This run uses the IHP SG13G2 PDK with a modified .lib file. The gates' delay, capacitance and power values were changed, so the results differ from those of the original IHP SG13G2. The other PDK files (.lef, .gds, wire RC) are unchanged.

### config.mk
export PLATFORM = ihp-sg13g2
export DESIGN_NAME = mem_port_arbiter
export DESIGN_NICKNAME = d
export VERILOG_FILES = /design/src/rtl/mem_arb_pkg.sv /design/src/rtl/arb_owner_fifo.sv /design/src/rtl/mem_port_arbiter.sv
export SDC_FILE = /design/constraint.sdc
export NUM_CORES = 1
export LEC_CHECK = 0
export ABC_CLOCK_PERIOD_IN_PS = 4600
export BUFFER_PORTS_ARGS = -buffer_cell sg13g2_buf_2
export CORE_MARGIN = 17
export CORE_UTILIZATION = 42
export DETAILED_ROUTE_END_ITERATION = 6
export LIB_FILES = /design/modified/sg13g2_stdcell_typ_1p20V_25C.lib
export PLACE_DENSITY = 0.89
export SETUP_SLACK_MARGIN = 0.5
export SYNTH_ARGS = -nofsm -noshare
export SYNTH_HDL_FRONTEND = slang
export SYNTH_HIERARCHICAL = 1
export SYNTH_SLANG_ARGS = --single-unit
### constraint.sdc
create_clock -name clk -period 4.6 [get_ports clk]
set_clock_uncertainty 0.2 [all_clocks]
set_input_delay 0.69 -clock clk [delete_from_list [all_inputs] [get_ports clk]]
set_output_delay 0.69 -clock clk [all_outputs]
set_load 0.05 [all_outputs]
### src/rtl/mem_arb_pkg.sv
// Shared types for the imem/dmem to unified-memory arbiter.
// Owner tags, request function codes and access-size encodings.
package mem_arb_pkg;

  typedef enum logic {
    OWN_IMEM = 1'b0,
    OWN_DMEM = 1'b1
  } owner_t;

  localparam logic FCN_RD = 1'b0;
  localparam logic FCN_WR = 1'b1;

  localparam logic [2:0] MT_X  = 3'd0;
  localparam logic [2:0] MT_B  = 3'd1;
  localparam logic [2:0] MT_H  = 3'd2;
  localparam logic [2:0] MT_W  = 3'd3;
  localparam logic [2:0] MT_D  = 3'd4;
  localparam logic [2:0] MT_BU = 3'd5;
  localparam logic [2:0] MT_HU = 3'd6;
  localparam logic [2:0] MT_WU = 3'd7;

endpackage

### src/rtl/arb_owner_fifo.sv
// Small synchronous FIFO of owner tags.
// Caller guarantees no push when full and no pop when empty.
module arb_owner_fifo
  import mem_arb_pkg::*;
#(
  parameter int DEPTH = 4,
  localparam int CW = $clog2(DEPTH + 1)
) (
  input  logic          clk,
  input  logic          rst,
  input  logic          push_i,
  input  owner_t        push_owner_i,
  input  logic          pop_i,
  output owner_t        head_o,
  output logic [CW-1:0] count_o
);

  localparam int PW = (DEPTH > 1) ? $clog2(DEPTH) : 1;

  owner_t          mem_q [DEPTH];
  logic [PW-1:0]   wr_q, wr_d;
  logic [PW-1:0]   rd_q, rd_d;
  logic [CW-1:0]   cnt_q, cnt_d;

  function automatic logic [PW-1:0] wrap_inc(input logic [PW-1:0] p);
    if (p == PW'(DEPTH - 1)) return '0;
    return p + 1'b1;
  endfunction

  // Next pointers and occupancy
  always_comb begin
    wr_d  = wr_q;
    rd_d  = rd_q;
    cnt_d = cnt_q;
    if (push_i) wr_d = wrap_inc(wr_q);
    if (pop_i)  rd_d = wrap_inc(rd_q);
    unique case ({push_i, pop_i})
      2'b10:   cnt_d = cnt_q + 1'b1;
      2'b01:   cnt_d = cnt_q - 1'b1;
      default: cnt_d = cnt_q;
    endcase
  end

  // Pointer and count registers
  always_ff @(posedge clk) begin
    if (rst) begin
      wr_q  <= '0;
      rd_q  <= '0;
      cnt_q <= '0;
    end else begin
      wr_q  <= wr_d;
      rd_q  <= rd_d;
      cnt_q <= cnt_d;
    end
  end

  // Tag storage needs no reset; count gates every read
  always_ff @(posedge clk) begin
    if (push_i) mem_q[wr_q] <= push_owner_i;
  end

  assign head_o  = mem_q[rd_q];
  assign count_o = cnt_q;

endmodule

### src/rtl/mem_port_arbiter.sv
// Arbitrates imem and dmem onto one memory port and routes
// in-order responses back via an owner FIFO.
module mem_port_arbiter
  import mem_arb_pkg::*;
#(
  parameter int ADDR_W          = 32,
  parameter int DATA_W          = 32,
  parameter int MAX_OUTSTANDING = 4,
  parameter int MAX_WAIT        = 8
) (
  input  logic              clk,
  input  logic              rst,
  output logic              imem_req_ready,
  input  logic              imem_req_valid,
  input  logic [ADDR_W-1:0] imem_req_addr,
  input  logic [DATA_W-1:0] imem_req_data,
  input  logic              imem_req_fcn,
  input  logic [2:0]        imem_req_typ,
  output logic              imem_resp_valid,
  output logic [DATA_W-1:0] imem_resp_data,
  output logic              dmem_req_ready,
  input  logic              dmem_req_valid,
  input  logic [ADDR_W-1:0] dmem_req_addr,
  input  logic [DATA_W-1:0] dmem_req_data,
  input  logic              dmem_req_fcn,
  input  logic [2:0]        dmem_req_typ,
  output logic              dmem_resp_valid,
  output logic [DATA_W-1:0] dmem_resp_data,
  input  logic              mem_req_ready,
  output logic              mem_req_valid,
  output logic [ADDR_W-1:0] mem_req_addr,
  output logic [DATA_W-1:0] mem_req_data,
  output logic              mem_req_fcn,
  output logic [2:0]        mem_req_typ,
  input  logic              mem_resp_valid,
  input  logic [DATA_W-1:0] mem_resp_data,
  output logic              err_orphan_resp
);

  localparam int CW = $clog2(MAX_OUTSTANDING + 1);
  localparam int SW = $clog2(MAX_WAIT + 1);

  logic          sel_i, sel_d;
  logic          starved;
  logic          not_full, can_issue;
  logic          has_out;
  logic          push, pop;
  owner_t        push_own, head;
  logic [CW-1:0] cnt;
  logic [SW-1:0] starve_q, starve_d;
  logic          err_q, err_d;

  // Grant: dmem wins unless imem has waited MAX_WAIT cycles
  always_comb begin
    starved   = (starve_q == SW'(MAX_WAIT));
    sel_i     = !rst && imem_req_valid
                && (!dmem_req_valid || starved);
    sel_d     = !rst && dmem_req_valid && !sel_i;
    not_full  = (cnt < CW'(MAX_OUTSTANDING));
    can_issue = mem_req_ready && not_full;
  end

  // Request mux toward memory; zeros when nothing granted
  always_comb begin
    mem_req_valid  = (sel_i || sel_d) && not_full;
    imem_req_ready = sel_i && can_issue;
    dmem_req_ready = sel_d && can_issue;
    mem_req_addr   = '0;
    mem_req_data   = '0;
    mem_req_fcn    = FCN_RD;
    mem_req_typ    = MT_X;
    if (sel_i) begin
      mem_req_addr = imem_req_addr;
      mem_req_data = imem_req_data;
      mem_req_fcn  = imem_req_fcn;
      mem_req_typ  = imem_req_typ;
    end else if (sel_d) begin
      mem_req_addr = dmem_req_addr;
      mem_req_data = dmem_req_data;
      mem_req_fcn  = dmem_req_fcn;
      mem_req_typ  = dmem_req_typ;
    end
  end

  // Owner bookkeeping and response steering
  always_comb begin
    push            = mem_req_valid && mem_req_ready;
    push_own        = sel_d ? OWN_DMEM : OWN_IMEM;
    has_out         = (cnt != '0);
    pop             = !rst && mem_resp_valid && has_out;
    imem_resp_valid = pop && (head == OWN_IMEM);
    dmem_resp_valid = pop && (head == OWN_DMEM);
    imem_resp_data  = mem_resp_data;
    dmem_resp_data  = mem_resp_data;
    err_d           = err_q || (mem_resp_valid && !has_out);
  end

  // Starvation counter next state, saturating at MAX_WAIT
  always_comb begin
    starve_d = starve_q;
    if (!imem_req_valid || imem_req_ready) starve_d = '0;
    else if (!starved)                     starve_d = starve_q + 1'b1;
  end

  // Arbiter state registers
  always_ff @(posedge clk) begin
    if (rst) begin
      starve_q <= '0;
      err_q    <= 1'b0;
    end else begin
      starve_q <= starve_d;
      err_q    <= err_d;
    end
  end

  assign err_orphan_resp = err_q;

  arb_owner_fifo #(
    .DEPTH(MAX_OUTSTANDING)
  ) u_owner_fifo (
    .clk         (clk),
    .rst         (rst),
    .push_i      (push),
    .push_owner_i(push_own),
    .pop_i       (pop),
    .head_o      (head),
    .count_o     (cnt)
  );

endmodule

### ihp-sg13g2_excerpts/config.mk
# Excerpt of ihp-sg13g2/config.mk
# A value set with ?= is a default, which the design's own settings replace.
export DONT_USE_CELLS += \
sg13g2_lgcp_1 \
sg13g2_sighold \
sg13g2_slgcp_1 \
sg13g2_dfrbp_2
export IO_PLACER_V ?= Metal2
export IO_PLACER_H ?= Metal3
export CORE_MARGIN ?= 17.5
export PLACE_DENSITY ?= 0.65
export MIN_ROUTING_LAYER    ?= Metal2
export MAX_ROUTING_LAYER    ?= Metal5
### ihp-sg13g2_excerpts/tech.lef
# Excerpt of ihp-sg13g2/lef/sg13g2_tech.lef
LAYER Metal2
  TYPE ROUTING ;
  DIRECTION VERTICAL ;
  PITCH 0.48 ;
  WIDTH 0.20 ;
END Metal2
LAYER Metal3
  TYPE ROUTING ;
  DIRECTION HORIZONTAL ;
  PITCH 0.42 ;
  WIDTH 0.20 ;
END Metal3
LAYER Metal4
  TYPE ROUTING ;
  DIRECTION VERTICAL ;
  PITCH 0.48 ;
  WIDTH 0.20 ;
END Metal4
LAYER Metal5
  TYPE ROUTING ;
  DIRECTION HORIZONTAL ;
  PITCH 0.42 ;
  WIDTH 0.20 ;
END Metal5
# Excerpt of ihp-sg13g2/lef/sg13g2_stdcell.lef
SITE CoreSite
  CLASS CORE ;
  SIZE 0.48 BY 3.78 ;
END CoreSite
### ihp-sg13g2_excerpts/setRC.tcl
# Excerpt of ihp-sg13g2/setRC.tcl
# kohm/um and pF/um, for estimates until the routed wires are extracted.
set_layer_rc -layer Metal2 -resistance 2.53519E-03 -capacitance 1.69121E-04
set_layer_rc -layer Metal3 -resistance 1.54329E-03 -capacitance 1.82832E-04
set_layer_rc -layer Metal4 -resistance 6.31424E-04 -capacitance 1.66454E-04
set_layer_rc -layer Metal5 -resistance 6.84051E-04 -capacitance 8.57431E-05
set_wire_rc -signal -resistance 2.07259E-03 -capacitance 1.73072E-04
set_wire_rc -clock -resistance 2.48603E-03 -capacitance 1.44812E-04
### ihp-sg13g2_excerpts/modified/cells.lib
/* Modified .lib (not the original IHP SG13G2 values) */
/* An excerpt, not the whole library; the values are the modified ones that the flow read. It holds,
   for a selection of cell families, the type with the most total area after synthesis of the first
   run. It also covers part of the worst setup path after layout of the first run. Some of that
   path's arcs have their delay table, with only the index points near the path's slews and loads.
   Further tables are examples, with their first few index points only. Other cells, attributes and
   tables are omitted. */
/* /design/modified/sg13g2_stdcell_typ_1p20V_25C.lib (modified) */
library (sg13g2_stdcell_typ_1p20V_25C) {
  delay_model : table_lookup;
  capacitive_load_unit (1,pf);
  leakage_power_unit : "1pW";
  time_unit : "1ns";
  voltage_unit : "1V";
  nom_voltage : 1.2;
  power_lut_template (POWER_7x7ds1) {
    variable_1 : input_transition_time;
    variable_2 : total_output_net_capacitance;
  }
  lu_table_template (TIMING_DELAY_7x7ds1) {
    variable_1 : input_net_transition;
    variable_2 : total_output_net_capacitance;
  }
  power_lut_template (passive_POWER_7x1ds1) {
    variable_1 : input_transition_time;
  }
  cell (sg13g2_a21oi_1) {
    area : 9.072;
    cell_leakage_power : 100.74;
    pin (Y) {
      direction : "output";
      function : "!((A1*A2)+B1)";
      timing () {
        related_pin : "A1";
        timing_sense : negative_unate;
        timing_type : combinational;
        cell_rise (TIMING_DELAY_7x7ds1) {
          index_1 ("0.0186, 0.0966, 0.174");
          index_2 ("0.001, 0.0234");
          values ( \
            "0.0661434, 0.251971", \
            "0.102433, 0.297738", \
            "0.122299, 0.336217" \
          );
        }
      }
    }
    pin (A1) {
      direction : "input";
      capacitance : 0.00217002;
    }
    pin (A2) {
      direction : "input";
      capacitance : 0.00219563;
    }
    pin (B1) {
      direction : "input";
      capacitance : 0.00207237;
    }
  }
  cell (sg13g2_and2_1) {
    area : 9.072;
    cell_leakage_power : 134.858;
    pin (X) {
      direction : "output";
      function : "(A*B)";
      timing () {
        related_pin : "A";
        timing_sense : positive_unate;
        timing_type : combinational;
        cell_rise (TIMING_DELAY_7x7ds1) {
          index_1 ("0.0186, 0.0966");
          index_2 ("0.001, 0.0234");
          values ( \
            "0.0967943, 0.19722", \
            "0.143791, 0.245638" \
          );
        }
      }
    }
    pin (A) {
      direction : "input";
      capacitance : 0.00213575;
    }
    pin (B) {
      direction : "input";
      capacitance : 0.00213034;
    }
  }
  cell (sg13g2_buf_1) {
    area : 7.2576;
    cell_leakage_power : 113.627;
    pin (X) {
      direction : "output";
      function : "A";
      timing () {
        related_pin : "A";
        timing_sense : positive_unate;
        timing_type : combinational;
        cell_rise (TIMING_DELAY_7x7ds1) {
          index_1 ("0.174, 0.3294, 0.6408");
          index_2 ("0.0234, 0.039");
          values ( \
            "0.290324, 0.364383", \
            "0.344597, 0.418516", \
            "0.423314, 0.496599" \
          );
        }
      }
      internal_power () {
        related_pin : "A";
        rise_power (POWER_7x7ds1) {
          index_1 ("0.0186, 0.0966");
          index_2 ("0.001, 0.0234");
          values ( \
            "0.00314293, 0.00336843", \
            "0.00299368, 0.00317851" \
          );
        }
      }
    }
    pin (A) {
      direction : "input";
      capacitance : 0.00162964;
    }
  }
  cell (sg13g2_buf_2) {
    area : 9.072;
    pin (X) {
      direction : "output";
      function : "A";
      timing () {
        related_pin : "A";
        timing_sense : positive_unate;
        timing_type : combinational;
        cell_rise (TIMING_DELAY_7x7ds1) {
          index_1 ("0.0966, 0.174");
          index_2 ("0.001, 0.0468, 0.078");
          values ( \
            "0.158964, 0.280029, 0.354348", \
            "0.200146, 0.323729, 0.398162" \
          );
        }
      }
    }
    pin (A) {
      direction : "input";
      capacitance : 0.00188587;
    }
  }
  cell (sg13g2_dfrbpq_1) {
    area : 48.9888;
    cell_leakage_power : 387.992;
    pin (Q) {
      direction : "output";
      function : "IQ";
      timing () {
        related_pin : "CLK";
        timing_sense : non_unate;
        timing_type : rising_edge;
        cell_fall (TIMING_DELAY_7x7ds1) {
          index_1 ("0.0186, 0.0966");
          index_2 ("0.0234, 0.039");
          values ( \
            "0.376412, 0.438716", \
            "0.444335, 0.506885" \
          );
        }
      }
    }
    pin (CLK) {
      direction : "input";
      capacitance : 0.00296356;
      internal_power () {
        rise_power (passive_POWER_7x1ds1) {
          index_1 ("0.0186, 0.0966, 0.174");
          values ( \
            "0.0102735, 0.00991427, 0.00993882" \
          );
        }
      }
    }
    pin (D) {
      direction : "input";
      capacitance : 0.00151899;
    }
    pin (RESET_B) {
      direction : "input";
      capacitance : 0.00544273;
    }
    ff (IQ,IQN) {
      clear : "RESET_B'";
      clocked_on : "CLK";
      next_state : "D";
    }
  }
  cell (sg13g2_inv_1) {
    area : 5.4432;
    cell_leakage_power : 46.6224;
    pin (Y) {
      direction : "output";
      function : "!(A)";
      timing () {
        related_pin : "A";
        timing_sense : negative_unate;
        timing_type : combinational;
        cell_rise (TIMING_DELAY_7x7ds1) {
          index_1 ("0.0186, 0.0966");
          index_2 ("0.001, 0.0234");
          values ( \
            "0.034343, 0.141778", \
            "0.0665218, 0.212723" \
          );
        }
      }
    }
    pin (A) {
      direction : "input";
      capacitance : 0.0028101;
    }
  }
  cell (sg13g2_mux2_1) {
    area : 18.144;
    cell_leakage_power : 219.242;
    pin (X) {
      direction : "output";
      function : "(!S*A0)+(S*A1)";
      timing () {
        related_pin : "A0";
        timing_sense : positive_unate;
        timing_type : combinational;
        cell_rise (TIMING_DELAY_7x7ds1) {
          index_1 ("0.0186, 0.0966, 0.174");
          index_2 ("0.001, 0.0234, 0.039");
          values ( \
            "0.0839835, 0.159055, 0.206242", \
            "0.121735, 0.19716, 0.24445", \
            "0.147425, 0.2238, 0.271242" \
          );
        }
      }
    }
    pin (A0) {
      direction : "input";
      capacitance : 0.00233566;
    }
    pin (A1) {
      direction : "input";
      capacitance : 0.00242307;
    }
    pin (S) {
      direction : "input";
      capacitance : 0.00424226;
    }
  }
  cell (sg13g2_nand2b_1) {
    area : 9.072;
    pin (Y) {
      direction : "output";
      function : "!(!A_N*B)";
      timing () {
        related_pin : "A_N";
        timing_sense : positive_unate;
        timing_type : combinational;
        cell_fall (TIMING_DELAY_7x7ds1) {
          index_1 ("0.0186, 0.0966, 0.174");
          index_2 ("0.001, 0.0234, 0.039");
          values ( \
            "0.0895899, 0.226921, 0.318554", \
            "0.135647, 0.273826, 0.36568", \
            "0.164221, 0.302825, 0.394681" \
          );
        }
      }
    }
    pin (A_N) {
      direction : "input";
      capacitance : 0.00177132;
    }
    pin (B) {
      direction : "input";
      capacitance : 0.00239004;
    }
  }
  cell (sg13g2_nand3_1) {
    area : 9.072;
    cell_leakage_power : 104.622;
    pin (Y) {
      direction : "output";
      function : "!(A*B*C)";
      timing () {
        related_pin : "C";
        timing_sense : negative_unate;
        timing_type : combinational;
        cell_fall (TIMING_DELAY_7x7ds1) {
          index_1 ("0.174, 0.3294");
          index_2 ("0.001, 0.0234");
          values ( \
            "0.142841, 0.357762", \
            "0.176246, 0.422463" \
          );
        }
      }
      internal_power () {
        related_pin : "C";
        rise_power (POWER_7x7ds1) {
          index_1 ("0.0186, 0.0966, 0.174");
          index_2 ("0.001, 0.0234, 0.039");
          values ( \
            "0.00216538, 0.00217636, 0.00213988", \
            "0.00196991, 0.00207812, 0.00207278", \
            "0.00202505, 0.00202619, 0.00205546" \
          );
        }
      }
    }
    pin (A) {
      direction : "input";
      capacitance : 0.00227502;
    }
    pin (B) {
      direction : "input";
      capacitance : 0.0023775;
    }
    pin (C) {
      direction : "input";
      capacitance : 0.00235354;
    }
  }
  cell (sg13g2_nor2_1) {
    area : 7.2576;
    cell_leakage_power : 92.8743;
    pin (Y) {
      direction : "output";
      function : "!(A+B)";
      timing () {
        related_pin : "A";
        timing_sense : negative_unate;
        timing_type : combinational;
        cell_rise (TIMING_DELAY_7x7ds1) {
          index_1 ("0.0186, 0.0966");
          index_2 ("0.001, 0.0234, 0.039");
          values ( \
            "0.0713114, 0.293959, 0.446583", \
            "0.111538, 0.346868, 0.500006" \
          );
        }
      }
    }
    pin (A) {
      direction : "input";
      capacitance : 0.00234132;
    }
    pin (B) {
      direction : "input";
      capacitance : 0.00224768;
    }
  }
  cell (sg13g2_o21ai_1) {
    area : 9.072;
    cell_leakage_power : 121.574;
    pin (Y) {
      direction : "output";
      function : "!((A1+A2)*B1)";
      timing () {
        related_pin : "A1";
        timing_sense : negative_unate;
        timing_type : combinational;
        cell_rise (TIMING_DELAY_7x7ds1) {
          index_1 ("0.0186, 0.0966");
          index_2 ("0.001, 0.0234");
          values ( \
            "0.121652, 0.407001", \
            "0.173534, 0.465978" \
          );
        }
      }
    }
    pin (A1) {
      direction : "input";
      capacitance : 0.00293325;
    }
    pin (A2) {
      direction : "input";
      capacitance : 0.00290632;
    }
    pin (B1) {
      direction : "input";
      capacitance : 0.00279238;
    }
  }
  cell (sg13g2_or2_1) {
    area : 9.072;
    cell_leakage_power : 111.448;
    pin (X) {
      direction : "output";
      function : "(A+B)";
      timing () {
        related_pin : "A";
        timing_sense : positive_unate;
        timing_type : combinational;
        cell_rise (TIMING_DELAY_7x7ds1) {
          index_1 ("0.0186, 0.0966");
          index_2 ("0.001, 0.0234");
          values ( \
            "0.0603124, 0.130905", \
            "0.100078, 0.17123" \
          );
        }
      }
    }
    pin (A) {
      direction : "input";
      capacitance : 0.00212313;
    }
    pin (B) {
      direction : "input";
      capacitance : 0.00197552;
    }
  }
  cell (sg13g2_tiehi) {
    area : 7.2576;
    cell_leakage_power : 77.2279;
    pin (L_HI) {
      direction : "output";
      function : "1";
    }
  }
  cell (sg13g2_xnor2_1) {
    area : 14.5152;
    cell_leakage_power : 171.395;
    pin (Y) {
      direction : "output";
      function : "!(A^B)";
      timing () {
        related_pin : "A";
        timing_sense : non_unate;
        timing_type : combinational;
        cell_rise (TIMING_DELAY_7x7ds1) {
          index_1 ("0.0186, 0.0966");
          index_2 ("0.001, 0.0234, 0.039");
          values ( \
            "0.0679951, 0.233019, 0.345434", \
            "0.102422, 0.273229, 0.386099" \
          );
        }
      }
    }
    pin (A) {
      direction : "input";
      capacitance : 0.00455365;
    }
    pin (B) {
      direction : "input";
      capacitance : 0.00412153;
    }
  }
}
# results with the modified .lib
# ---- The excerpt's cells in the synthesized netlist of the first run
# cell n area_um2
set synth_cell_usage {}
lappend synth_cell_usage {nand3_1 137 1242.9}
lappend synth_cell_usage {dfrbpq_1 18 881.8}
lappend synth_cell_usage {buf_1 88 638.7}
lappend synth_cell_usage {a21oi_1 62 562.5}
lappend synth_cell_usage {nor2_1 20 145.2}
lappend synth_cell_usage {mux2_1 7 127.0}
lappend synth_cell_usage {xnor2_1 5 72.6}
lappend synth_cell_usage {nand2b_1 3 27.2}
lappend synth_cell_usage {and2_1 2 18.1}
lappend synth_cell_usage {tiehi 2 14.5}
lappend synth_cell_usage {inv_1 2 10.9}
lappend synth_cell_usage {buf_2 1 9.1}
lappend synth_cell_usage {o21ai_1 1 9.1}
lappend synth_cell_usage {or2_1 1 9.1}
lappend synth_cell_usage {{other types (19)} 54 867.2}
lappend synth_cell_usage {total 403 4635.8}

# ---- Cell delays on the worst setup path of the routed design of the first run
# Loads are pin plus wire capacitance. Wire resistance can move a delay away from a plain table lookup.
dict set report layout_launch {
  path_kind {register to output}
  launch_clk_at_ns 0.3236
}
# cell arc edges wire_delay_in_ns in_slew_ns fanout load_cap_pF cell_delay_ns t_out_ns
set layout_arcs {}
lappend layout_arcs {dfrbpq_1 CLK->Q rise->fall 0.0000 0.0679 6 0.0238 0.4211 0.7446}
lappend layout_arcs {nand2b_1 A_N->Y fall->fall 0.0002 0.1422 2 0.0070 0.1897 0.9345}
lappend layout_arcs {o21ai_1 A1->Y fall->rise 0.0000 0.0944 6 0.0206 0.4280 1.3626}
lappend layout_arcs {buf_1 A->X rise->rise 0.0003 0.4210 8 0.0336 0.4155 1.7784}
lappend layout_arcs {buf_1 A->X rise->rise 0.0003 0.2456 8 0.0337 0.3638 2.1425}
lappend layout_arcs {nand3_1 C->Y rise->fall 0.0003 0.2443 1 0.0054 0.2027 2.3455}
lappend layout_arcs {a21oi_1 A1->Y fall->rise 0.0001 0.1282 1 0.0050 0.1463 2.4919}
lappend layout_arcs {buf_2 A->X rise->rise 0.0000 0.1146 1 0.0559 0.3111 2.8031}
dict set report layout_path_end {
  arrival_time_ns 2.8043
  t_required_ns 3.7100
  setup_slack_ns 0.9057
}

# results with the modified .lib
==> reports/metrics.sh, run 1 <==
POST-ROUTE-MIN-PERIOD_PS=3694
FINAL_ANTENNA_NET_COUNT=0
HOLD_VIOLATIONS=0
GRT_SETUP_UNREPAIRED='no'
CLK_LATENCY_PS=320
HTREEDEPTH=2
CRIT_SLOWEST_CELL='sg13g2_o21ai_1'
ROUTE.VIAS.TOTAL=3387
TIMING.SLEW.HEADROOM_PCT=70.64
PORTS_PLACED_ON_THE_BOUNDARY=312
POWER_DENSITY_nW_PER_UM2=73.70
CTS_MADE_BUFFERS=5
MAX_CLOCK_FREQ_MHz=270.7
CLK_PIN_SLEW_PS=70
SYN_AREA_UM2=4636
LAYOUT_COMMONEST_CELL='sg13g2_buf_2'
SETUP_TNS_PS=0
DIE_H_UM=139.1
YS_SEQ_ELEMENTS=18
SYNTH-SEQ-AREA-SHARE_PCT=19.02
ARRIVAL_PS=2800
CAP_VIOL_MAX_COUNT=0
NUMBER_OF_GLOBAL_ROUTE_VIAS_BEFORE_REPAIR=3302
CRITICAL_PATH_S_LARGEST_STAGE_DELAY_PS=430
PLACEMENT.IO_BUFFERS=215
WORST_SETUP_START_KIND='flop'
DRC=0
CTS_ROOT_BUFFER='sg13g2_buf_4'
YS_TYPES=33
NETLIST.AREA_LEADER.SHARE_PCT=26.81
PLACEMENT_ROWS=27
SYNTH_WARNINGS=4
PINS_OVER_THEIR_FANOUT_LIMIT=0
RATIO_OF_CELLS_WITH_DRIVE_ABOVE_1_IN_THE_FINAL_LAYOUT_PCT=39.90
METAL2WIRELENGTH_MM=7.914
CORE_UM2=10680
LAYOUT.NETS=763
CTS_RESIZED=0
NUM_ANTENNA_CELLS=0
DIE-AREA_UM2=19340
GP_CONGESTION=0.5704
FINALPOWER_mW=0.4512
PATH_MAX_FANOUT=8
FIN_HOLD_WS_PS=332.0
SLEW_AT_THE_PIN_CLOSEST_TO_ITS_MAX_SLEW_LIMIT_PS=736.2
INITIALDRTVIOLATIONCOUNT=204
CRIT_REQUIRED_PS=3710
SYN_INST=403
RUN_STATUS='complete, no violations'
PLACEMENT_SETUP_SLACK_PS=1068
TIMING.FINAL.CRIT_SHARE_PCT=80.31
LAYOUT.CELLS.MOST_COMMON_LIST='sg13g2_buf_2 (215), sg13g2_nand3_1 (137), sg13g2_a21oi_1 (62)'
GLOBAL_ROUTE_USAGE_SUM_PCT=10.30
AVERAGE_CELL_AREA_AFTER_SYNTHESIS_UM2=11.50
GLOBALROUTEOVERFLOWTOTAL=0
CLOCKBUFFERDEPTH=2
TRITONCTS_CLOCK_TREE='built'
SYNTHTOLAYOUTAREAGROWTH_PCT=32.05
GRT_ANTENNA_BEFORE_REPAIR=0
DIE_X_UM=139.1
POST_DRT_WL_PER_CELL_UM=26.44
ENDPOINT_KIND='output pin'
GLOBAL_ROUTE_WIRE_LENGTH_BEFORE_REPAIR_MM=22.92
FINALWORSTSETUPSLACK_PS=905.7
DR_WL_METAL3_MM=7.002
CRIT_PATH_CELL_TRACE='nand2b_1 > o21ai_1 > buf_1 > buf_1 > nand3_1 > a21oi_1 > buf_2'
POWER.STATIC_LEAKAGE_nW=387.7
HP-CLASS='flop to flop'
FIRSTDRTPASSITERS=4
YOSYS-TOP-CELLS-AREA='sg13g2_nand3_1 (27%), sg13g2_dfrbpq_1 (19%), sg13g2_buf_1 (14%), sg13g2_a21oi_1 (12%), sg13g2_buf_8 (5.6%)'
PATH_COMMON_CELL='sg13g2_buf_1'
DRT_WL_TOTAL_MM=15.57
FLOORPLAN.TAPCELLS=0
SLEW_VIOL_FINAL=0
VIAS_PER_CELL=5.750
FILLER_CELL_COUNT=664
GRT_START_MAX_NET_PINS=9
POSTCTSSETUPBUFFERS=0
ROUTE.METAL4.WL_UM=645
INITIAL_UTILIZATION_PCT=43.41
FINALSETUPVIOLCOUNT=0
SYNTH_TOP_AREA_CELL='sg13g2_nand3_1'
FINAL_CORE_UTILIZATION_PCT=57.32
PEAK_IR_DROP_ON_THE_VDD_NETWORK_mV=1.034
CTS_HOLD_BUF=0
DETAILED_PLACE_HPWL_MM=13.63
CLKSINKCOUNT=18
WORST-SETUP-PATH-TYPE='flop to output pin'
==> cell type report <==
cell class                 instances  area [um^2]  area share, %
tie                               18        130.6          2.134
timing repair buffer             269         2342          38.26
sequential                        18        881.8          14.40
clock inverter                     2        10.89         0.1778
clock buffer                       5        72.58          1.186
inverter                           3        21.77         0.3557
multi-input combinational        274         2662          43.48
==> cell usage after synthesis (all sizes together) <==
library cell,count
a21oi,71
a22oi,1
and2,2
and4,1
buf,105
dfrbpq,18
dlygate4sd2,1
inv,3
mux2,7
mux4,1
nand2,6
nand2b,3
nand3,137
nand3b,2
nand4,1
nor2,20
nor2b,6
nor3,5
nor4,1
o21ai,1
or2,1
tiehi,2
xnor2,5
xor2,3
==> report_power, final <==
part / internal (mW) / total (mW) / switching (mW)
Clock: 0.0225 / 0.0580 / 0.0351
Combinational: 0.0524 / 0.175 / 0.123
Sequential: 0.212 / 0.218 / 0.00608
==> logic make-up after synthesis <==
group	Yosys count	synth area share, %
AND/OR/NAND/NOR	185	35.97
buffers and inverters	109	23.25
AO/OA/AOI/OAI	73	15.38
flip-flops	18	19.02
XOR/XNOR	8	2.505
multiplexers	8	3.562
other	2	0.3131
==> path summary, 6_finish.rpt <==
check        cells after the start               startpoint                 endpoint  slack [ps]
max                              7              starve_q[1]         mem_req_data[13]         910
min                              2          err_orphan_resp          err_orphan_resp         330
max reg2reg                      5  u_owner_fifo/count_o[2]  u_owner_fifo/count_o[1]        2250
min reg2reg                      2          err_orphan_resp          err_orphan_resp         330
==> metal layers <==
layer   part of all wire, %  GRT usage, %  vias up
Metal1                    -             -     1712
Metal2                   51         26.25     1532
Metal3                   45         16.01      141
Metal4                  4.1        0.2163        2
Metal5                0.051             0        -
==> per-stage QoR <==
stage               std cells  cell area [um^2]
global route              589              6122
floorplan                 419              4752
detailed placement        582              6038
global placement          582              6038
finish                    589              6122
CTS                       589              6122
==> critical path: cells and delay by family, from the launching register on <==
| family | cells | cell delay [ps] |
|---|---|---|
| simple gates | 2 | 390 |
| buf+inv | 3 | 1090 |
| flops | 1 | 420 |
| compound gates | 2 | 580 |
Power figures use the tool's default switching activity.
==> run 2, diff against run 1 <==
--- a/config.mk
+++ b/config.mk
@@ -5,13 +5,13 @@
 export SDC_FILE = /design/constraint.sdc
 export NUM_CORES = 1
 export LEC_CHECK = 0
-export ABC_CLOCK_PERIOD_IN_PS = 4600
+export ABC_CLOCK_PERIOD_IN_PS = 3200
 export BUFFER_PORTS_ARGS = -buffer_cell sg13g2_buf_2
 export CORE_MARGIN = 17
-export CORE_UTILIZATION = 42
+export CORE_UTILIZATION = 35
 export DETAILED_ROUTE_END_ITERATION = 6
 export LIB_FILES = /design/modified/sg13g2_stdcell_typ_1p20V_25C.lib
-export PLACE_DENSITY = 0.89
+export PLACE_DENSITY = 0.79
 export SETUP_SLACK_MARGIN = 0.5
 export SYNTH_ARGS = -nofsm -noshare
 export SYNTH_HDL_FRONTEND = slang
==> constraint.sdc (replaced) <==
create_clock -name clk -period 3.2 [get_ports clk]
set_clock_uncertainty 0.2 [all_clocks]
set_input_delay 0.48 -clock clk [delete_from_list [all_inputs] [get_ports clk]]
set_output_delay 0.48 -clock clk [all_outputs]
set_load 0.05 [all_outputs]
# results with the modified .lib
==> run 2 against run 1 <==
Net effect: design area increased by 38%; die area increased by 15%; worst setup slack got worse by 780 ps; cell count increased by 6.3%; flip-flop and latch count unchanged; global-route usage increased by 0.43 points; critical endpoint is now starve_q[0]; highest routed layer unchanged.
==> reports/metrics.sh, run 2 (synthesis results as in run 1) <==
FINALPOWER_mW=0.7288  # +62%
WORSTREG2REGSTART='starve_q[1]'
CLKSINKCOUNT=18  # unchanged
FIRSTDRTPASSITERS=4  # unchanged
RUN_STATUS='complete, no violations'
POWER.STATIC_LEAKAGE_nW=430.9  # +11%
HOLD_VIOLATIONS=0  # unchanged
INITIAL_UTILIZATION_PCT=36.86  # -6.5 points
POST-ROUTE-MIN-PERIOD_PS=3070
FINAL_ANTENNA_NET_COUNT=0  # unchanged
GRT_START_MAX_NET_PINS=9  # unchanged
FIN_HOLD_WS_PS=254.3  # -77.70 ps
NUMBER_OF_GLOBAL_ROUTE_VIAS_BEFORE_REPAIR=3667  # +11%
GLOBALROUTEOVERFLOWTOTAL=0  # unchanged
ARRIVAL_PS=2920  # +120 ps
METAL2WIRELENGTH_MM=10.23  # +29%
DIE_H_UM=149.1  # +7.2%
FIN_AREA_UM2=8428  # +38%
NUM_ANTENNA_CELLS=0  # unchanged
GP_CONGESTION=0.5942  # +4.2%
TIMING.SLEW.HEADROOM_PCT=85.73  # +15 points
FINAL_CORE_UTILIZATION_PCT=67.02  # +9.7 points
HP-CLASS='primary input to flop'
HOLDCRITSTARTPOINT='mem_resp_valid'
DIE-AREA_UM2=22230  # +15%
NUMPLACEDINSTANCES=587  # +0.86%
HTREEDEPTH=2  # unchanged
LAYOUT.CELLS.MOST_COMMON_LIST='sg13g2_buf_2 (155), sg13g2_nand3_1 (137), sg13g2_buf_8 (81)'
GRT_SETUP_UNREPAIRED='yes'
PLACEMENT_ROWS=29  # +7.4%
LAYOUT.NETS=800  # +4.8%
ROUTE.METAL4.WL_MM=1.330  # +110%
POWER_DENSITY_nW_PER_UM2=86.48  # +17%
CRITICAL_PATH_S_LARGEST_STAGE_DELAY_PS=370  # -60 ps
CTS_ROOT_BUFFER='sg13g2_buf_4'
INITIALDRTVIOLATIONCOUNT=350  # +72%
PORTS_PLACED_ON_THE_BOUNDARY=312  # unchanged
DIE_X_UM=149.1  # +7.2%
DRT_WL_TOTAL_MM=18.73  # +20%
RATIO_OF_CELLS_WITH_DRIVE_ABOVE_1_IN_THE_FINAL_LAYOUT_PCT=54.31  # +14 points
VIAS_PER_CELL=6.043  # +5.1%
CRIT_SLOWEST_CELL='sg13g2_dfrbpq_2'
SLEW_AT_THE_PIN_CLOSEST_TO_ITS_MAX_SLEW_LIMIT_PS=357.8  # -378.4 ps
ENDPOINT_KIND='flop'
SETUP_TNS_PS=0  # unchanged
GRT_ANTENNA_BEFORE_REPAIR=0  # unchanged
PINS_OVER_THEIR_FANOUT_LIMIT=0  # unchanged
GLOBAL_ROUTE_WIRE_LENGTH_BEFORE_REPAIR_MM=26.79  # +17%
CRIT_REQUIRED_PS=3050  # -660 ps
FINALWORSTSETUPSLACK_PS=129.8  # -775.9 ps
FILLER_CELL_COUNT=617  # -7.1%
FLOORPLAN.TAPCELLS=0  # unchanged
ROUTE.VIAS.TOTAL=3783  # +12%
DR_WL_METAL3_MM=7.147  # +2.1%
LAYOUT_COMMONEST_CELL='sg13g2_buf_2'
CRIT_PATH_CELL_TRACE='nand2b_1 > buf_1 > buf_1 > buf_1 > buf_1 > buf_1 > buf_1 > buf_1 > buf_1 > buf_1 > buf_1 > buf_1 > buf_1 > buf_1 > buf_1 > buf_1 > nor2_2 > nor3_2'
CTS_MADE_BUFFERS=5  # unchanged
WORST-SETUP-PATH-TYPE='flop to flop'
DETAILED_PLACE_HPWL_MM=13.10  # -3.9%
PLACEMENT.IO_BUFFERS=215  # unchanged
POST_LAYOUT_NONFILLER_INSTANCES=626  # +6.3%
PEAK_IR_DROP_ON_THE_VDD_NETWORK_mV=0.9378  # -9.3%
MAX_CLOCK_FREQ_MHz=325.7
CRIT_START='starve_q[1]'
CAP_VIOL_MAX_COUNT=0  # unchanged
FINALSETUPVIOLCOUNT=0  # unchanged
PATH_MAX_FANOUT=2  # -6
GLOBAL_ROUTE_USAGE_SUM_PCT=10.73  # +0.43 points
WORST_SETUP_START_KIND='flop'
CRITICAL_PATH_BUF_INV_COUNT=15  # +12
PATH_DELAY_FAMILY='buffers and inverters'
PATH_COMMON_CELL='sg13g2_buf_1'
TRITONCTS_CLOCK_TREE='built'
SLEW_VIOL_FINAL=0  # unchanged
CLOCKBUFFERDEPTH=2  # unchanged
DRC=0  # unchanged
POST_DRT_WL_PER_CELL_UM=29.92  # +13%
PLACEMENT_SETUP_SLACK_PS=311.2  # -756.7 ps
CLK_PIN_SLEW_PS=80  # about the same
TIMING.FINAL.CRIT_SHARE_PCT=95.94
CORE_UM2=12580  # +18%
CLK_LATENCY_PS=330  # about the same
SYNTHTOLAYOUTAREAGROWTH_PCT=81.80
PLACEDINSTANCEAREA_UM2=6084  # +0.75%
[run 2: area by class of cell]
type	instances	area [um^2]	share of cell area, %
clock buffer	5	72.58	0.8611
multi-input combinational	274	3012	35.74
tie	18	130.6	1.550
timing repair buffer	306	4289	50.89
clock inverter	2	10.89	0.1292
inverter	3	23.59	0.2799
sequential	18	889.1	10.55
[run 2: routing by layer]
metal / track usage [%] / part of all wire (%)
Metal2: 29.96 / 55
Metal3: 13.88 / 38
Metal4: 1.052 / 7.1
Metal5: 0 / 0.085
[run 2: timing repair]
item	4_1_cts	5_1_grt
gates resized for setup	244	41
pin swaps	66	83
hold buffers	0	0
cloned	0	0
endpoints found under the setup margin	70	72
setup buffers	28	4
[run 2: report_power, final]
| part | switching (mW) | total, mW | internal, mW |
|---|---|---|---|
| clock | 0.0551 | 0.0878 | 0.0324 |
| sequential | 0.00816 | 0.313 | 0.305 |
| combinational | 0.204 | 0.328 | 0.124 |
| total | 0.267 | 0.729 | 0.461 |
[run 2: path summary, 6_finish.rpt]
check,cells after the start,slack (ps),to
worst max register to register,18,130,starve_q[0]
worst min register to register,1,330,u_owner_fifo/mem_q[0]
worst min-delay path,3,250,err_orphan_resp
worst max-delay path,18,130,starve_q[0]
[run 2: worst reg2reg max path, delay by kind of cell (launching register included)]
kind,cells,stage delay [ps]
AND/OR/NAND/NOR,3,330
flip-flops,1,370
buffers and inverters,15,1900
==> run 3, diff against run 2 <==
--- a/config.mk
+++ b/config.mk
@@ -6,13 +6,14 @@
 export NUM_CORES = 1
 export LEC_CHECK = 0
 export ABC_CLOCK_PERIOD_IN_PS = 3200
-export BUFFER_PORTS_ARGS = -buffer_cell sg13g2_buf_2
 export CORE_MARGIN = 17
-export CORE_UTILIZATION = 35
+export CORE_UTILIZATION = 50
 export DETAILED_ROUTE_END_ITERATION = 6
+export DONT_BUFFER_PORTS = 1
+export GPL_TIMING_DRIVEN = 0
 export LIB_FILES = /design/modified/sg13g2_stdcell_typ_1p20V_25C.lib
-export PLACE_DENSITY = 0.79
-export SETUP_SLACK_MARGIN = 0.5
+export PLACE_DENSITY = 0.68
+export SETUP_SLACK_MARGIN = 0.15
 export SYNTH_ARGS = -nofsm -noshare
 export SYNTH_HDL_FRONTEND = slang
 export SYNTH_HIERARCHICAL = 1
# results with the modified .lib
==> run 3 against run 2 <==
Net effect: count of clock-buffer cells in the layout unchanged; via count down 20%; design area down 33%; routed wire length down 12%; register-to-register slack better by 660 ps; worst setup slack better by 63 ps; utilization down 1.8 points; sequential power about the same; cell count down 24%; clock power down 5.4%; die area down 24%; non-clock buffer count down 151.
==> reports/metrics.sh, run 3 (synthesis results as in run 1) <==
FLOORPLAN.TAPCELLS=0  # unchanged
GLOBALROUTEOVERFLOWTOTAL=0  # unchanged
CLOCKBUFFERDEPTH=2  # unchanged
WORST-PATH-STAGES=9  # -9
MIN_PATH_CELLS=2  # -1
SLEW_VIOL_FINAL=0  # unchanged
CRITICAL_PATH_S_LARGEST_STAGE_DELAY_PS=370  # about the same
PLACEMENT.IO_BUFFERS=0  # -100%
CORE_UM2=8709  # -31%
FINALSETUPVIOLCOUNT=0  # unchanged
DRC=0  # unchanged
GP_CONGESTION=0.6736  # +13%
NUM_ANTENNA_CELLS=0  # unchanged
CAP_VIOL_MAX_COUNT=0  # unchanged
PATH_DELAY_FAMILY='buffers and inverters'
PEAK_IR_DROP_ON_THE_VDD_NETWORK_mV=1.551  # +65%
ROUTE.VIAS.TOTAL=3018  # -20%
RATIO_OF_CELLS_WITH_DRIVE_ABOVE_1_IN_THE_FINAL_LAYOUT_PCT=22.95  # -31 points
WORST-SETUP-PATH-TYPE='flop to output pin'
CRIT_SLOWEST_CELL='sg13g2_a21oi_2'
GLOBAL_ROUTE_WIRE_LENGTH_BEFORE_REPAIR_MM=23.74  # -11%
GRT_SETUP_UNREPAIRED='yes'
CLKSINKCOUNT=18  # unchanged
NUMBER_OF_GLOBAL_ROUTE_VIAS_BEFORE_REPAIR=2910  # -21%
PATH_MAX_FANOUT=8  # +6
POST-ROUTE-MIN-PERIOD_PS=3007  # -63.13 ps
CTS_MADE_BUFFERS=5  # unchanged
FIN_AREA_UM2=5679  # -33%
PLACEDINSTANCEAREA_UM2=5035  # -17%
LAYOUT_COMMONEST_CELL='sg13g2_nand3_1'
WORSTREGTOREGCELLS=11  # -7
HTREEDEPTH=2  # unchanged
POST_DRT_WL_PER_CELL_UM=34.64  # +16%
TRITONCTS_CLOCK_TREE='built'
FINALPOWER_mW=0.7060  # -3.1%
CLK_LATENCY_PS=330  # about the same
GRT_ANTENNA_BEFORE_REPAIR=0  # unchanged
CRIT_REQUIRED_PS=2520  # -530 ps
FILLER_CELL_COUNT=486  # -21%
TIMING.SLEW.HEADROOM_PCT=72.30  # -13 points
RUN_STATUS='complete, no violations'
PLACEMENT_SETUP_SLACK_PS=-492.8  # -804.0 ps
VIAS_PER_CELL=6.354  # +5.1%
PINS_OVER_THEIR_FANOUT_LIMIT=0  # unchanged
INITIALDRTVIOLATIONCOUNT=178  # -49%
DIE-AREA_UM2=16980  # -24%
PATH_COMMON_CELL='sg13g2_buf_16'
DIE_H_UM=130.3  # -13%
CRIT_PATH_CELL_TRACE='nand2b_1 > o21ai_1 > buf_8 > buf_16 > buf_16 > buf_16 > buf_16 > nand3_1 > a21oi_2'
LAYOUT.NETS=649  # -19%
GLOBAL_ROUTE_USAGE_SUM_PCT=12.49  # +1.8 points
PORTS_PLACED_ON_THE_BOUNDARY=312  # unchanged
FIRSTDRTPASSITERS=4  # unchanged
CTS_HOLD_BUF=0  # unchanged
SLEW_AT_THE_PIN_CLOSEST_TO_ITS_MAX_SLEW_LIMIT_PS=694.6  # +336.8 ps
POWER.STATIC_LEAKAGE_nW=269.6  # -37%
ENDPOINT_KIND='output pin'
FINAL_CORE_UTILIZATION_PCT=65.21  # -1.8 points
LAYOUT.CELLS.MOST_COMMON_LIST='sg13g2_nand3_1 (137), sg13g2_buf_1 (125), sg13g2_a21oi_2 (59)'
ARRIVAL_PS=2330  # -590 ps
CRITICAL_PATH_BUF_INV_COUNT=5  # -10
DRT_WL_TOTAL_MM=16.45  # -12%
WORST_SETUP_START_KIND='flop'
HP-CLASS='primary input to flop'
DETAILED_PLACE_HPWL_MM=14.15  # +8.0%
MAX_CLOCK_FREQ_MHz=332.5  # +2.1%
CLK_PIN_SLEW_PS=70  # about the same
GRT_START_MAX_NET_PINS=9  # unchanged
SYNTHTOLAYOUTAREAGROWTH_PCT=22.50
CTS_ROOT_BUFFER='sg13g2_buf_4'
DIE_X_UM=130.3  # -13%
HOLD_VIOLATIONS=0  # unchanged
POWER_DENSITY_nW_PER_UM2=124.3  # +44%
FINAL_ANTENNA_NET_COUNT=0  # unchanged
PLACEMENT_ROWS=24  # -17%
FINALWORSTSETUPSLACK_PS=192.9  # +63.13 ps
INITIAL_UTILIZATION_PCT=53.23  # +16 points
TIMING.FINAL.CRIT_SHARE_PCT=93.97  # -2.0 points
-- run 3: where the power goes --
part	total (mW)	internal [mW]	switching [mW]
sequential	0.316	0.305	0.0114
clock	0.0831	0.0324	0.0506
combinational	0.307	0.0628	0.244
-- run 3: layout make-up --
class | instances | area, um^2 | share of cell area [%]
clock inverter | 2 | 10.89 | 0.1917
multi-input combinational | 274 | 2963 | 52.17
tie | 18 | 130.6 | 2.300
timing repair buffer | 49 | 511.7 | 9.010
buffer | 106 | 1080 | 19.01
sequential | 18 | 889.1 | 15.65
inverter | 3 | 21.77 | 0.3834
clock buffer | 5 | 72.58 | 1.278
-- run 3: worst paths after layout --
check / from / endpoint / slack (ps)
max: starve_q[1] / mem_req_addr[30] / 190
min: mem_resp_valid / err_orphan_resp / 150
max reg2reg: starve_q[1] / u_owner_fifo/mem_q[0] / 790
min reg2reg: u_owner_fifo/mem_q[0] / u_owner_fifo/mem_q[0] / 320
-- run 3: per-stage QoR --
step | instances | TNS, ps | hold slack [ps]
2_1_floorplan | 419 | 0 | 269.2
3_3_place_gp | 419 | 0 | 288.3
3_5_place_dp | 458 | -2943 | 287.2
4_1_cts | 472 | 0 | 134.7
5_1_grt | 475 | 0 | 126.9
6_report | 475 | 0 | 152.6
-- run 3: per-layer routing --
metal	part of all wire (%)	vias up	routed length [um]	global-route usage, %
Metal2	52	1424	8499	31.57
Metal5	0.079	-	13	0
Metal1	-	1488	-	-
Metal4	3.2	2	527	0.6876
Metal3	45	104	7411	19.34
-- run 3: what timing repair did --
action                                  in CTS  in global routing
pin swaps                                    4                 35
cloned                                       0                  0
setup buffers                                7                  3
gates resized for setup                     63                 24
endpoints found under the setup margin      61                 60
